[src/rtl/spi_flash_pkg.sv]
// Shared FSM state encodings, serial-flash opcodes and default geometry
// for the flash read sequencer.
package spi_flash_pkg;

  localparam logic [2:0] ST_IDLE  = 3'd0;
  localparam logic [2:0] ST_CMD   = 3'd1;
  localparam logic [2:0] ST_ADDR  = 3'd2;
  localparam logic [2:0] ST_DUMMY = 3'd3;
  localparam logic [2:0] ST_DATA  = 3'd4;
  localparam logic [2:0] ST_END   = 3'd5;

  localparam logic [7:0] OP_READ      = 8'h03;
  localparam logic [7:0] OP_FAST_READ = 8'h0B;
  localparam logic [7:0] OP_RDSR      = 8'h05;

  localparam int DEF_ADDR_W = 24;
  localparam int DEF_LEN_W  = 16;
  localparam int DEF_CS_GAP = 4;

endpackage

[src/rtl/spi_flash_reader_handshake.sv]
// Byte-engine handshake: issues one start at a time and reports the received
// byte on the first cycle busy is low after having been seen high.
module spi_byte_handshake (
  input  logic       i_clk,
  input  logic       i_rst_n,
  input  logic       i_send,
  input  logic [7:0] i_tx_data,
  output logic       o_ready,
  output logic       o_rx_valid,
  output logic [7:0] o_rx_data,
  output logic       o_byte_start,
  output logic [7:0] o_byte_data,
  input  logic       i_byte_busy,
  input  logic [7:0] i_byte_data
);

  logic       r_start;
  logic       r_outstanding;
  logic       r_seen_busy;
  logic [7:0] r_tx;
  logic       w_fire;
  logic       w_done;

  assign o_ready      = ~r_outstanding & ~i_byte_busy;
  assign w_fire       = i_send & o_ready;
  assign w_done       = r_outstanding & r_seen_busy & ~i_byte_busy;
  assign o_rx_valid   = w_done;
  assign o_rx_data    = i_byte_data;
  assign o_byte_start = r_start;
  assign o_byte_data  = r_tx;

  // Busy-fall only counts once busy was observed for the byte we launched.
  always_ff @(posedge i_clk) begin
    if (!i_rst_n) begin
      r_start       <= 1'b0;
      r_tx          <= 8'h00;
      r_outstanding <= 1'b0;
      r_seen_busy   <= 1'b0;
    end else begin
      r_start <= w_fire;
      if (w_fire) begin
        r_tx          <= i_tx_data;
        r_outstanding <= 1'b1;
      end
      if (r_outstanding && i_byte_busy)
        r_seen_busy <= 1'b1;
      if (w_done) begin
        r_outstanding <= 1'b0;
        r_seen_busy   <= 1'b0;
      end
    end
  end

endmodule

[src/rtl/spi_flash_reader.sv]
// Serial-flash READ sequencer: drives chip-select and the byte engine through
// command, address, dummy and data phases, streaming data bytes out.
module spi_flash_reader
  import spi_flash_pkg::*;
#(
  parameter logic [7:0] CMD_READ    = OP_READ,
  parameter int         ADDR_W      = DEF_ADDR_W,
  parameter int         LEN_W       = DEF_LEN_W,
  parameter int         DUMMY_BYTES = 0,
  parameter int         CS_GAP      = DEF_CS_GAP
) (
  input  logic              clk_i,
  input  logic              rst_n_i,
  input  logic              req_valid_i,
  output logic              req_ready_o,
  input  logic [ADDR_W-1:0] req_addr_i,
  input  logic [LEN_W-1:0]  req_len_i,
  output logic [7:0]        rd_data_o,
  output logic              rd_valid_o,
  input  logic              rd_ready_i,
  output logic              done_o,
  output logic              cs_n_o,
  output logic              byte_start_o,
  output logic [7:0]        byte_data_o,
  input  logic              byte_busy_i,
  input  logic [7:0]        byte_data_i
);

  localparam int ADDR_BYTES = ADDR_W / 8;
  localparam int GAP_W      = $clog2(CS_GAP + 1);

  logic [2:0]        r_state;
  logic [ADDR_W-1:0] r_addr;
  logic [LEN_W-1:0]  r_remain;
  logic [7:0]        r_idx;
  logic [GAP_W-1:0]  r_gap;
  logic              r_cs_n;
  logic              r_done;
  logic              r_rd_valid;
  logic [7:0]        r_rd_data;

  logic              w_gap_done;
  logic              w_send;
  logic [7:0]        w_tx;
  logic              w_hs_ready;
  logic              w_rx_valid;
  logic [7:0]        w_rx_data;
  logic              w_rd_hs;

  assign w_gap_done  = (r_gap == '0);
  assign w_rd_hs     = r_rd_valid & rd_ready_i;
  assign req_ready_o = (r_state == ST_IDLE) & w_gap_done & ~byte_busy_i;
  assign cs_n_o      = r_cs_n;
  assign done_o      = r_done;
  assign rd_valid_o  = r_rd_valid;
  assign rd_data_o   = r_rd_data;

  // Data phase holds off the next byte while the stream is stalled.
  always_comb begin
    w_send = 1'b0;
    w_tx   = 8'h00;
    case (r_state)
      ST_CMD: begin
        w_send = 1'b1;
        w_tx   = CMD_READ;
      end
      ST_ADDR: begin
        w_send = 1'b1;
        w_tx   = r_addr[ADDR_W-1 -: 8];
      end
      ST_DUMMY: w_send = 1'b1;
      ST_DATA:  w_send = (r_remain != '0) & ~(r_rd_valid & ~rd_ready_i);
      default:  w_send = 1'b0;
    endcase
  end

  spi_byte_handshake u_hs (
    .i_clk        (clk_i),
    .i_rst_n      (rst_n_i),
    .i_send       (w_send),
    .i_tx_data    (w_tx),
    .o_ready      (w_hs_ready),
    .o_rx_valid   (w_rx_valid),
    .o_rx_data    (w_rx_data),
    .o_byte_start (byte_start_o),
    .o_byte_data  (byte_data_o),
    .i_byte_busy  (byte_busy_i),
    .i_byte_data  (byte_data_i)
  );

  always_ff @(posedge clk_i) begin
    if (!rst_n_i) begin
      r_state    <= ST_IDLE;
      r_cs_n     <= 1'b1;
      r_done     <= 1'b0;
      r_rd_valid <= 1'b0;
      r_rd_data  <= 8'h00;
      r_idx      <= 8'd0;
      r_gap      <= GAP_W'(CS_GAP);
    end else begin
      r_done <= 1'b0;
      if (!w_gap_done)
        r_gap <= r_gap - GAP_W'(1);
      if (w_rd_hs)
        r_rd_valid <= 1'b0;
      case (r_state)
        ST_IDLE: begin
          if (req_valid_i && req_ready_o) begin
            r_addr   <= req_addr_i;
            r_remain <= req_len_i;
            r_idx    <= 8'd0;
            if (req_len_i == '0) begin
              r_done <= 1'b1;
              r_gap  <= GAP_W'(CS_GAP);
            end else begin
              r_cs_n  <= 1'b0;
              r_state <= ST_CMD;
            end
          end
        end
        ST_CMD: begin
          if (w_rx_valid)
            r_state <= ST_ADDR;
        end
        ST_ADDR: begin
          if (w_rx_valid) begin
            r_addr <= r_addr << 8;
            if (r_idx == 8'(ADDR_BYTES - 1)) begin
              r_idx   <= 8'd0;
              r_state <= (DUMMY_BYTES > 0) ? ST_DUMMY : ST_DATA;
            end else begin
              r_idx <= r_idx + 8'd1;
            end
          end
        end
        ST_DUMMY: begin
          if (w_rx_valid) begin
            if (r_idx == 8'(DUMMY_BYTES - 1)) begin
              r_idx   <= 8'd0;
              r_state <= ST_DATA;
            end else begin
              r_idx <= r_idx + 8'd1;
            end
          end
        end
        ST_DATA: begin
          if (w_rx_valid && (r_remain != '0)) begin
            r_rd_data  <= w_rx_data;
            r_rd_valid <= 1'b1;
            r_remain   <= r_remain - LEN_W'(1);
          end
          // A zero count here means the byte being handshaken is the last one.
          if (w_rd_hs && (r_remain == '0))
            r_state <= ST_END;
        end
        ST_END: begin
          r_cs_n  <= 1'b1;
          r_done  <= 1'b1;
          r_gap   <= GAP_W'(CS_GAP);
          r_state <= ST_IDLE;
        end
        default: r_state <= ST_IDLE;
      endcase
    end
  end

endmodule

[config.mk]
export PLATFORM = ihp-sg13g2
export DESIGN_NAME = spi_flash_reader
export DESIGN_NICKNAME = d
export VERILOG_FILES = /design/src/rtl/spi_flash_pkg.sv /design/src/rtl/spi_flash_reader_handshake.sv /design/src/rtl/spi_flash_reader.sv
export SDC_FILE = /design/constraint.sdc
export NUM_CORES = 1
export LEC_CHECK = 0
export ABC_AREA = 1
export BUFFER_PORTS_ARGS = -buffer_cell sg13g2_buf_2
export CORE_MARGIN = 30
export CORE_UTILIZATION = 35
export DETAILED_ROUTE_END_ITERATION = 7
export GPL_TIMING_DRIVEN = 0
export PLACE_DENSITY = 0.53
export SKIP_CTS_REPAIR_TIMING = 1
export SYNTH_ARGS = -nofsm -noshare
export SYNTH_HDL_FRONTEND = slang
export SYNTH_SLANG_ARGS = --single-unit
[constraint.sdc]
create_clock -name clk_i -period 2.01 [get_ports clk_i]
set_clock_uncertainty 0.05 [all_clocks]
set_input_delay 0.3015 -clock clk_i [delete_from_list [all_inputs] [get_ports clk_i]]
set_output_delay 0.3015 -clock clk_i [all_outputs]
set_load 0.005 [all_outputs]
# == Word-level counts from Yosys, hierarchy flattened ==
# Cells that the tools add are included.
# word_totals
register_bits,76
input_bits,53
elab_cells,103
# op_classes
n_reduce_logical,21
addsub,3
muxes,36
bitwise_logic,14
n_eq_ne,16
# ops
cell,n
$mux W24,2
$pmux W24 S2,1
$mux W8,5
$mux W3,11
$logic_not A16 Y1,2
$mux W16,2
$pmux W16 S2,1
$pmux W8 S3,1
$ne A2 B2 Y1 const B,8
$pmux W8 S2,1
$reduce_bool A16 Y1,1
$sub A16 B1 Y16 const B,1
$pmux W3 S5,1
$reduce_and A4 Y1,3
$and A1 B1 Y1,9
$add A8 B1 Y8 const B,1
$eq A8 B2 Y1 const B,1
$eq A8 B8 Y1 const B,1
$reduce_and A8 Y1,1
$mux W1,7
$eq A3 B2 Y1 const B,2
$eq A3 B3 Y1 const B,2
$logic_not A3 Y1,2
$pmux W1 S2,3
other kinds (12),21

# == Depth between registers and ports, before layout ==
# Gate-level depths: netlist (run 1).
# logic_depth
ltp_word,6
mapped_depth,19

# == Cells and area by module ==
# Synthesis (run 1) repeated with hierarchy kept, for this count alone.
# hier_totals
hier_cells,554
hier_area_um2,7598.6
# modules_own_cells
mod,area_each_um2,instances,seq_area_each_um2,cells_per_inst
spi_flash_reader,6542.6,1,3184.3,481
spi_byte_handshake,1056.0,1,538.9,73

# == Worst setup path after synthesis (run 1) ==
# OpenSTA, ideal clock, no wires.
# synth_path
path_type,flip-flop to flip-flop
startpoint,register r_remain[0]
endpoint,register r_rd_data[7] (netlist: rd_data_o[7])
required_time_ns,1.836
path_slack_ns,0.297
t_arrival_ns,1.539
path_stages_with_launch,14
path_buffers,2
cell_sequence,dfrbpq_1 > nor2_2 > nand3_1 > nor3_2 > nand3_1 > nor3_2 > nand3_1 > nor3_2 > nand3_1 > nand3_1 > buf_4 > buf_8 > o21ai_1 > a21oi_1
# synth_between
elab_chain_len,3
# synth_rtl
item,line,text
start: declaration,spi_flash_reader.sv:34,logic [LEN_W-1:0] r_remain;
start signal: assignment,spi_flash_reader.sv:110,r_remain <= req_len_i;
start signal: assignment,spi_flash_reader.sv:150,r_remain <= r_remain - LEN_W'(1);
$reduce_bool A16 Y1,spi_flash_reader.sv:147,if (w_rx_valid && (r_remain != '0)) begin
$logic_and A1 B1 Y1,spi_flash_reader.sv:147,
$reduce_and A2 Y1 (no source line),-,
end signal: assignment,spi_flash_reader.sv:148,r_rd_data <= w_rx_data;
end: declaration,spi_flash_reader.sv:40,logic [7:0] r_rd_data;
# Every way passes these cells.
# A chain may end at the register's enable or synchronous reset.

# == Final worst setup path (run 1) ==
# layout_path
startpoint,register r_remain[0]
endpoint,register r_remain[12]
# layout_between
elab_chain_len,4
# layout_rtl
item
"parallel branches: the longest is 4 deep, another holds $sub A16 B1 Y16"
# Parallel ways; which one is timed is not known. The select of a mux whose other input is x is not followed.

==> results.md, run 1 <==
- Sum of routed wire segments on Metal2: 8240 µm
- Required time of the worst setup path: 2.12 ns
- Clock buffer count from CTS: 17
- Relative slew slack: 89.5%
- Aggregate negative setup slack: -1.73 ns
- Most common flop cell mapped by yosys: dfrbpq_1
- Antenna Nets Post-Route: 0
- Std-Cell Core Area: 0.0207 mm²
- Leading cell types by total area after synthesis: dfrbpq_1 51%, nand2_1 8.6%, o21ai_1 7.7%
- Global-route wire length before repair: 24300 µm
- Arrival time at the worst endpoint: 2.23 ns
- Total routing usage reported by global routing: 5.08%
- Chip Height: 204 µm
- Flops & latches, synth: 76
- CP Capture Point: r_remain[12]
- Dominant cell by count in the synthesized netlist: nand2_1
- Fmax: 0.473 GHz
- Proportion of power drawn by the clock network: 29.9%
- Synth top area share: 51.1%
- Share of total power in combinational logic: 20.4%
- Max Cap Viol: 0
- Ordered cell list for the critical path: nor2_2 > nand3_1 > nor3_2 > nand3_1 > nor3_2 > nand3_1 > nor3_2 > nand3_1 > buf_1 > nand2_2 > nand2_1 > nand2_2 > buf_2 > buf_8 > buf_16 > nand2_1 > o21ai_1
- Max stage delay on crit path: 0.19 ns
- Detailed-placement wirelength estimate: 12700 µm
- Pins over their fanout limit: 1
- Worst hold path type: in -> reg
- Number of warnings reported in the yosys synthesis log: 1
- Tap Cells: 0
- Drt via density: 5.18
- Detailed-route via count: 3751
- Gp weighted congestion: 0.531
- Residual overflow from global routing: 0
- Clock slew at reported path FFs: 0.03 ns
- Worst ir drop on vdd: 4750 µV
- Synth area leader: dfrbpq_1
- Worst Reg-to-Reg Cells: 17
- Layout Area Growth over Synthesis: 35.1%
- Cell count after synthesis: 505
- Type of destination of the critical path: register
- Metal4 WL post-DR: 126 µm
- Std-Cell Rows: 38
- Total power after layout: 5700 µW
- Count of buffers from port buffering: 72
- Internal power: 4380 µW
- Status: complete, but fails checks
- ANT cells: 0
- Top cells by instance count after synthesis: 86 x nand2_1, 76 x dfrbpq_1, 62 x inv_1, 62 x o21ai_1, 57 x a21oi_1
- Initial core utilization: 35.2%
- Longest Clk Path Bufs: 2
- Worst slew pin tran: 0.265 ns
- Failing checks: max-fanout violations, negative setup slack
- Top-Level Pins: 74
- Critical-path top delay cell: dfrbpq_2
- Fraction of power spent switching nets: 23.0%
- Routed wirelength normalized by instance count: 22.2 µm
- RSZ-0062 raised after global routing: yes
- Die extent in x: 204 µm
- DR pass1 iterations: 4
- Number of pins with negative max-slew slack in the final report: 0
- Power per standard cell area: 579 mW/mm²
- Number of different library cells in the post-synthesis netlist: 27
- H-tree depth: 4
- Initial antenna violation count: 0
- Reg-to-reg slack, setup: -0.10 ns
- Detailed router's first-iteration violation count: 143
- Share of the clock period used by the worst path after layout: 105%
- Source-to-sink clock delay at the later pin of the worst-skew pair: 0.30 ns
- Netlist Area Pre-Place: 0.00729 mm²
- Average cell area after synthesis: 14.4 µm²
- Ratio of cells with drive above 1 in the final layout: 18.6%
- Relative contribution of sequential cells to total power: 49.8%
- Startpoint type of the worst setup path: register
- Final number of hold-violating endpoints: 0
- Root buffer cell: buf_8
- Dpl ws: -0.254 ns
- Final net count: 775
- Maximum number of pins on one net before global-route repair: 17
- Number of design rule violations left after detail routing: 0
- Die Outline Area: 0.0417 mm²
- WL final: 16000 µm
- Number of clock sinks seen by CTS: 76
- Largest fanout of any net on the critical path: 8
- Startpoint of the most critical setup path: r_remain[0]
- Setup Viol. Count Final: 28
- Crit path setup slack, layout: -0.103 ns
- CTS tree: done
- Static Leakage: 0.727 µW
- Register area share after synthesis: 51.1%
- Via count of the first global-routing pass: 3928
- Worst setup path category: reg -> reg
- Clock period minus worst slack: 2.11 ns
- R2R Path End: r_remain[12]
- Net switching power: 1310 µW
- Length of routed Metal3 wiring: 7680 µm
- Most numerous cell on the critical path: nand3_1
- Source of the worst register-to-register timing path: r_remain[0]
- Worst Hold Depth: 3
==> placed cells by master, fill, tap and decap left out, drive strengths merged <==
cell type,synthesis,routed
buf,25,165
nand2,90,90
tiehi,1,76
dfrbpq,76,76
inv,63,67
o21ai,62,62
a21oi,57,57
nor2,50,50
nand3,33,33
nor3,20,20
nor2b,7,7
nor4,6,6
xnor2,4,4
nand2b,2,2
or2,2,2
nand4,2,2
nand3b,1,1
a22oi,1,1
xor2,1,1
and2,1,1
and3,1,1
==> cells by family after synthesis <==
kind of cell | count (synthesis) | share of synthesized area (%)
other cells | 1 | 0.0996
simple gates | 215 | 24.6
buf+inv | 88 | 8.27
xor+xnor | 5 | 0.996
flops | 76 | 51.1
compound gates | 120 | 15.0
==> metal layers <==
metal / vias to the layer above / part of all wire (%) / GRT usage [%]
Metal5: - / 0 / 0
Metal4: 0 / 0.79 / 0
Metal3: 34 / 48 / 9.00
Metal2: 1651 / 51 / 11.6
Metal1: 2066 / - / -
==> critical path: cells and delay by family (launching register included) <==
kind                   cells  cell delay, ns
flip-flops                 1            0.19
AO/OA/AOI/OAI              1            0.05
AND/OR/NAND/NOR           12            1.36
buffers and inverters      4            0.35
==> state kept, by name (all words and copies together) (netlist names) <==
register            flops
cs_n_o                  1
u_hs.r_seen_busy        1
r_gap                   3
u_hs.r_outstanding      1
u_hs.o_byte_start       1
done_o                  1
rd_data_o               8
rd_valid_o              1
r_addr                 24
u_hs.o_byte_data        8
r_remain               16
r_idx                   8
r_state                 3
==> worst min path at each step <==
stage,endpoint,start,slack [ns]
floorplan,r_remain[14],r_remain[14],0.22
CTS,r_addr[7],req_addr_i[7],0.11
global route,r_addr[4],req_addr_i[4],0.12
detailed placement,rd_data_o[0],rd_data_o[0],0.23
finish,r_addr[7],req_addr_i[7],0.13
global placement,rd_data_o[0],rd_data_o[0],0.23
==> per-stage QoR <==
stage | util (%) | instance area, µm² | hold WS, ns | instances
floorplan | - | 7830 | 0.217 | 580
global placement | 41.0 | 8480 | 0.227 | 652
detailed placement | 41.8 | 8650 | 0.228 | 675
CTS | 45.6 | 9420 | 0.112 | 696
global route | 47.6 | 9840 | 0.119 | 724
finish | 47.6 | 9840 | 0.130 | 724
==> power by group through the flow <==
stage | registers, µW | clock network [µW] | logic, µW
2_1_floorplan | 2820 | 0 | 737
3_3_place_gp | 2850 | 0 | 979
3_5_place_dp | 2860 | 0 | 1040
4_1_cts | 2840 | 1740 | 1050
5_1_grt | 2870 | 1800 | 1320
6_report | 2830 | 1700 | 1160
==> layout make-up <==
| class | count | area (µm²) |
|---|---|---|
| Inverter | 63 | 348 |
| Sequential cell | 76 | 3730 |
| Tie cell | 76 | 552 |
| Clock inverter | 4 | 21.8 |
| Clock buffer | 17 | 749 |
| Fill cell | 1265 | 10800 |
| Buffer | 24 | 278 |
| Timing Repair Buffer | 124 | 1170 |
| Multi-Input combinational cell | 340 | 2990 |
Power figures use the tool's default switching activity.
==> inputs of run 2 (changes only) <==
clock period = 2.15 ns   (was 2.01 ns; I/O delays follow)
==> results.md, run 2 (synthesized netlist as in run 1, its figures left out) <==
- Fmax: 0.478 GHz (+0.95%)
- Global-route Metal2 utilization: 11.6% (unchanged)
- Fraction of power spent switching nets: 23.0% (-0.038 points)
- Std-Cell Core Area: 0.0207 mm² (unchanged)
- Relative contribution of sequential cells to total power: 49.7% (about the same)
- Detailed-placement wirelength estimate: 12700 µm (unchanged)
- Largest register by flop count: r_addr
- Total routing usage reported by global routing: 5.08% (unchanged)
- Ratio of cells with drive above 1 in the final layout: 18.4% (-0.25 points)
- Gp weighted congestion: 0.531 (unchanged)
- Initial core utilization: 35.2% (unchanged)
- Final number of hold-violating endpoints: 0 (unchanged)
- Setup Viol. Count Final: 0 (-100%)
- Arrival time at the worst endpoint: 2.21 ns (-0.02 ns)
- Routed wirelength normalized by instance count: 22.1 µm (-0.23%)
- Number of clock sinks seen by CTS: 76 (unchanged)
- RSZ-0062 raised after global routing: yes
- Crit. path cell count: 17 (unchanged)
- Cell family with the largest share of critical-path delay: simple AND/OR/NAND/NOR gates
- Clock period minus worst slack: 2.09 ns (-0.0199 ns)
- Initial antenna violation count: 0 (unchanged)
- Residual overflow from global routing: 0 (unchanged)
- Buffers plus inverters on the worst setup path: 4 (unchanged)
- Largest registers: r_addr (24), r_remain (16)
- Ordered cell list for the critical path: nor2_2 > nand3_1 > nor3_2 > nand3_1 > nor3_2 > nand3_1 > nor3_2 > nand3_1 > buf_1 > nand2_2 > nand2_2 > nand2_2 > buf_2 > buf_8 > buf_16 > nand2_1 > o21ai_1
- Share of the clock period used by the worst path after layout: 97.4% (-7.8 points)
- Type of destination of the critical path: register
- Proportion of power drawn by the clock network: 29.8% (about the same)
- Die Outline Area: 0.0417 mm² (unchanged)
- CTS tree: done
- Worst ir drop on vdd: 4420 µV (-7.0%)
- Source-to-sink clock delay at the later pin of the worst-skew pair: 0.29 ns (about the same)
- Static Leakage: 0.729 µW (+0.18%)
- DR pass1 iterations: 4 (unchanged)
- H-tree depth: 4 (unchanged)
- Clock slew at reported path FFs: 0.03 ns (about the same)
- Count of buffers from port buffering: 72 (unchanged)
- Total power after layout: 5330 µW (-6.4%)
- Crit path setup slack, layout: 0.0567 ns (+0.160 ns)
- Max Cap Viol: 0 (unchanged)
- Source of the worst register-to-register timing path: r_remain[0]
- WL final: 16000 µm (-0.37%)
- Most numerous cell on the critical path: nand3_1
- Root buffer cell: buf_8
- Worst setup path category: reg -> reg
- Chip Height: 204 µm (unchanged)
- Drt via density: 5.20 (+0.30%)
- R2R Path End: r_remain[12]
- Commonest non-fill, non-tap cell in the layout: nand2_1
- End point of the most critical hold path: r_addr[7]
- Critical-path top delay cell: dfrbpq_2
- Global-route wire length before repair: 24300 µm (unchanged)
- Top-Level Pins: 74 (unchanged)
- ANT cells: 0 (unchanged)
- Most frequent cells in the layout: 81 x nand2_1, 77 x buf_2, 76 x tiehi
- Internal power: 4110 µW (-6.3%)
- Metal4 capacity usage during global routing: 0% (unchanged)
- Relative slew slack: 89.4% (about the same)
- Detailed-route via count: 3757 (+0.16%)
- Startpoint of the tightest hold check path: req_addr_i[7]
- Share of total power in combinational logic: 20.5% (about the same)
- Worst hold path type: in -> reg
- Clock buffer count from CTS: 17 (unchanged)
- Tap Cells: 0 (unchanged)
- Number of design rule violations left after detail routing: 0 (unchanged)
- Most crowded layer after global routing: Metal2
- Worst slew pin tran: 0.266 ns (+0.00125 ns)
- Largest register FFs: 24 (unchanged)
- Worst Reg-to-Reg Cells: 17 (unchanged)
- Post-layout util: 47.4% (-0.19 points)
- Std-Cell Rows: 38 (unchanged)
- Detailed router's first-iteration violation count: 183 (+28%)
- Number of pins with negative max-slew slack in the final report: 0 (unchanged)
- Startpoint type of the worst setup path: register
- Net switching power: 1230 µW (-6.5%)
- Antenna Nets Post-Route: 0 (unchanged)
- Metal3 track utilization from global routing: 9.00% (unchanged)
- Worst Hold Depth: 3 (unchanged)
- Largest fanout of any net on the critical path: 8 (unchanged)
- Layout Area Growth over Synthesis: 34.5%
- Dpl ws: -0.114 ns (+0.140 ns)
- Die extent in x: 204 µm (unchanged)
- Status: complete, but fails checks
- Maximum number of pins on one net before global-route repair: 17 (unchanged)
- Final net count: 774 (-0.13%)
- Via count of the first global-routing pass: 3928 (unchanged)
- Longest Clk Path Bufs: 2 (unchanged)
- Failing checks: max-fanout violations
- Max stage delay on crit path: 0.19 ns (about the same)
- Power per standard cell area: 544 mW/mm² (-6.0%)
- Pins over their fanout limit: 1 (unchanged)
- Reg-to-reg slack, setup: 0.06 ns (+0.16 ns)
- Required time of the worst setup path: 2.26 ns (+0.14 ns)
run 2: power groups by stage:
stage               Combinational [µW]  Sequential (µW)  Clock, µW
global placement                   915             2660          0
global route                      1240             2680       1680
CTS                                977             2650       1630
finish                            1090             2650       1590
floorplan                          689             2640          0
detailed placement                 970             2670          0
run 2: how the worst max path moves through the flow:
stage                      startpoint                   to  slack (ns)
after floorplan           r_remain[0]         rd_data_o[7]        0.44
after global placement    r_remain[0]  u_hs.o_byte_data[7]        0.08
after detailed placement  r_remain[0]          r_remain[2]       -0.11
after CTS                 r_remain[0]          r_remain[7]       -0.13
after global routing      r_remain[0]         r_remain[12]       -0.11
final                     r_remain[0]         r_remain[12]        0.06
run 2: area by class of cell:
class / count / area (µm²)
Inverter: 63 / 348
Multi-Input combinational cell: 340 / 2990
Sequential cell: 76 / 3730
Buffer: 25 / 263
Clock inverter: 4 / 21.8
Tie cell: 76 / 552
Fill cell: 1269 / 10900
Clock buffer: 17 / 749
Timing Repair Buffer: 122 / 1150
run 2: worst reg2reg max path: stages (launching register included):
cell      delay [ns]
dfrbpq_2        0.19
nor2_2          0.06
nand3_1         0.17
nor3_2          0.14
nand3_1         0.17
nor3_2          0.14
nand3_1         0.15
nor3_2          0.16
nand3_1         0.15
buf_1           0.10
nand2_2         0.03
nand2_2         0.05
nand2_2         0.07
buf_2           0.10
buf_8           0.08
buf_16          0.07
nand2_1         0.05
o21ai_1         0.05
run 2: through the flow:
step | instances | hold WS (ns) | TNS, ns | area, µm²
floorplan | 580 | 0.217 | 0 | 7830
CTS | 696 | 0.133 | -3.54 | 9420
global placement | 652 | 0.227 | 0 | 8480
global route | 723 | 0.140 | -1.55 | 9800
detailed placement | 675 | 0.228 | -3.05 | 8650
finish | 723 | 0.151 | 0 | 9800
run 2: routing by layer:
| metal | wire length [µm] | part of all wire, % | vias up |
|---|---|---|---|
| Metal1 | - | - | 2063 |
| Metal2 | 8180 | 51 | 1640 |
| Metal3 | 7620 | 48 | 54 |
| Metal4 | 185 | 1.2 | 0 |
| Metal5 | 0 | 0 | - |
==> inputs of run 3 (changes only) <==
--- a/config.mk
+++ b/config.mk
@@ -8,3 +8,2 @@
 export ABC_AREA = 1
-export BUFFER_PORTS_ARGS = -buffer_cell sg13g2_buf_2
 export CORE_MARGIN = 30
@@ -12,5 +11,7 @@
 export DETAILED_ROUTE_END_ITERATION = 7
+export DONT_BUFFER_PORTS = 1
 export GPL_TIMING_DRIVEN = 0
-export PLACE_DENSITY = 0.53
+export PLACE_DENSITY = 0.49
 export SKIP_CTS_REPAIR_TIMING = 1
+export SLEW_MARGIN = 5
 export SYNTH_ARGS = -nofsm -noshare
==> constraint.sdc (replaced) <==
create_clock -name clk_i -period 2.15 [get_ports clk_i]
set_clock_uncertainty 0.05 [all_clocks]
set_input_delay 0.43 -clock clk_i [delete_from_list [all_inputs] [get_ports clk_i]]
set_output_delay 0.43 -clock clk_i [all_outputs]
set_load 0.005 [all_outputs]
==> results.md, run 3 (synthesized netlist as in run 1, its figures left out) <==
- Fill cell total of the finished layout: 1305 (+2.8%)
- Detailed router's first-iteration violation count: 108 (-41%)
- H-tree depth: 4 (unchanged)
- Highest metal layer used by the detailed router: Metal4
- Initial antenna violation count: 0 (unchanged)
- Max stage delay on crit path: 0.20 ns (about the same)
- Total routing usage reported by global routing: 5.08% (about the same)
- Global-route wire length before repair: 23600 µm (-2.9%)
- Largest registers: r_addr (24), r_remain (16)
- WL final: 15900 µm (-0.80%)
- ANT cells: 0 (unchanged)
- Startpoint type of the worst setup path: register
- Pins over their fanout limit: 1 (unchanged)
- Initial core utilization: 35.2% (unchanged)
- Number of design rule violations left after detail routing: 0 (unchanged)
- Worst slew pin tran: 0.269 ns (+0.00315 ns)
- Most numerous cell on the critical path: nand3_1
- Cell family with the largest share of critical-path delay: simple AND/OR/NAND/NOR gates
- Maximum number of pins on one net before global-route repair: 17 (unchanged)
- Std-Cell Core Area: 0.0207 mm² (unchanged)
- Static Leakage: 0.758 µW (+4.0%)
- Relative contribution of sequential cells to total power: 50.1% (+0.4 points)
- Sum of routed wire segments on Metal2: 8270 µm (+1.2%)
- Via count of the first global-routing pass: 3530 (-10%)
- Failing checks: max-fanout violations
- Routed wirelength normalized by instance count: 24.5 µm (+11%)
- Fmax: 0.480 GHz (+0.39%)
- Internal power: 4100 µW (-0.26%)
- Residual overflow from global routing: 0 (unchanged)
- Fraction of power spent switching nets: 23.1% (+0.065 points)
- Gp weighted congestion: 0.544 (+2.4%)
- Detailed-placement wirelength estimate: 12600 µm (-0.45%)
- Critical-path top delay cell: dfrbpq_2
- Worst setup path category: reg -> reg
- Detailed-route via count: 3444 (-8.3%)
- Largest register by flop count: r_addr
- Share of total power in combinational logic: 20.0% (-0.5 points)
- Max Cap Viol: 0 (unchanged)
- Buffers plus inverters on the worst setup path: 4 (unchanged)
- Longest Clk Path Bufs: 2 (unchanged)
- Final std cell area, no fill: 0.00916 mm² (-6.6%)
- DR pass1 iterations: 4 (unchanged)
- Post-layout util: 44.3% (-3.1 points)
- CTS tree: done
- Type of destination of the critical path: register
- Proportion of power drawn by the clock network: 29.9% (about the same)
- Total power after layout: 5330 µW (-0.18%)
- Status: complete, but fails checks
- Clock buffer count from CTS: 17 (unchanged)
- Relative slew slack: 89.3% (-0.13 points)
- Die extent in x: 204 µm (unchanged)
- Power per standard cell area: 581 mW/mm² (+6.8%)
- Ratio of cells with drive above 1 in the final layout: 10.5% (-7.9 points)
- Source-to-sink clock delay at the later pin of the worst-skew pair: 0.29 ns (about the same)
- Layout Area Growth over Synthesis: 25.7%
- Tap Cells: 0 (unchanged)
- Count of buffers from port buffering: 0 (-100%)
- Chip Height: 204 µm (unchanged)
- Ordered cell list for the critical path: nor2_2 > nand3_1 > buf_4 > nor3_2 > nand3_1 > nor3_2 > nand3_1 > nor3_2 > nand3_1 > buf_1 > nand2_2 > nand2_2 > buf_8 > nand2_2 > inv_4 > nor2_2 > nor2_2
- Antenna Nets Post-Route: 0 (unchanged)
- Largest fanout of any net on the critical path: 8 (unchanged)
- Die Outline Area: 0.0417 mm² (unchanged)
- Most frequent cells in the layout: 76 x tiehi, 75 x nand2_1, 74 x dfrbpq_1
- Std-Cell Rows: 38 (unchanged)
- Clock period minus worst slack: 2.09 ns (-0.00820 ns)
- Net switching power: 1230 µW (+0.11%)
- Arrival time at the worst endpoint: 2.21 ns (about the same)
- Number of clock sinks seen by CTS: 76 (unchanged)
- Largest register FFs: 24 (unchanged)
- Worst ir drop on vdd: 14700 µV (+230%)
- Required time of the worst setup path: 2.28 ns (+0.02 ns)
- Worst hold path type: in -> reg
- Metal4 WL post-DR: 268 µm (+45%)
- Total placed instance area: 0.00800 mm² (-7.6%)
- Share of the clock period used by the worst path after layout: 97.0% (-0.38 points)
- Drt via density: 5.33 (+2.6%)
- Root buffer cell: buf_8
- Length of routed Metal3 wiring: 7310 µm (-4.1%)
- Final net count: 697 (-9.9%)
- Top-Level Pins: 74 (unchanged)
- RSZ-0062 raised after global routing: yes
- Final number of hold-violating endpoints: 0 (unchanged)
- Clock slew at reported path FFs: 0.03 ns (about the same)
- Commonest non-fill, non-tap cell in the layout: tiehi
- Setup Viol. Count Final: 0 (unchanged)
- Number of pins with negative max-slew slack in the final report: 0 (unchanged)
## run 3: cell types whose count changed in the layout (fill, tap and decap cells not counted)
| cell | previous run | this run |
|---|---|---|
| buf_1 | 60 | 55 |
| buf_8 | 9 | 10 |
| buf_4 | 0 | 1 |
| nor2_1 | 40 | 39 |
| buf_2 | 77 | 3 |
| nor2_2 | 10 | 11 |
| nand2_2 | 9 | 15 |
| nand2_1 | 81 | 75 |
## run 3: worst reg2reg max path, stage delays in order (launching register included)
cell	delay, ns
dfrbpq_2	0.20
nor2_2	0.06
nand3_1	0.10
buf_4	0.10
nor3_2	0.10
nand3_1	0.16
nor3_2	0.14
nand3_1	0.15
nor3_2	0.18
nand3_1	0.18
buf_1	0.11
nand2_2	0.04
nand2_2	0.07
buf_8	0.10
nand2_2	0.06
inv_4	0.07
nor2_2	0.08
nor2_2	0.03
## run 3: worst paths after layout
check | start | end | slack [ns] | depth (start not counted)
setup reg to reg | r_remain[0] | u_hs.o_byte_data[0] | 0.06 | 17
hold / removal | req_addr_i[5] | r_addr[5] | 0.19 | 2
hold reg to reg | r_remain[11] | r_remain[11] | 0.24 | 2
setup / recovery | r_remain[0] | u_hs.o_byte_data[0] | 0.06 | 17
## run 3: final cells by class
cell class                      count  area (µm²)  area share, %
Sequential cell                    76        3730           40.7
Multi-Input combinational cell    340        3020           32.9
Clock buffer                       17         749           8.18
Tie cell                           76         552           6.02
Timing Repair Buffer               45         481           5.25
Inverter                           63         348           3.80
Buffer                             25         263           2.87
Clock inverter                      4        21.8          0.238
## run 3: power groups by stage
stage | combinational (µW) | sequential [µW] | clock, µW
final | 1060 | 2670 | 1590
after CTS | 900 | 2670 | 1630
after floorplan | 689 | 2640 | 0
after detailed placement | 892 | 2690 | 0
after global placement | 845 | 2680 | 0
after global routing | 1200 | 2700 | 1680
## run 3: stage by stage
step	setup TNS, ns	hold slack [ns]	std cells	worst slack (ns)
after floorplan	0	0.217	580	0.437
after global placement	-0.762	0.230	580	-0.0520
after detailed placement	-5.84	0.239	603	-0.271
after CTS	-6.44	0.175	624	-0.286
after global routing	-1.76	0.190	646	-0.119
final	0	0.192	646	0.0649
## run 3: per-layer routing
layer	vias up	global-route usage, %
Metal4	0	0.221
Metal5	-	0
Metal3	28	8.54
Metal1	1914	-
Metal2	1502	11.9
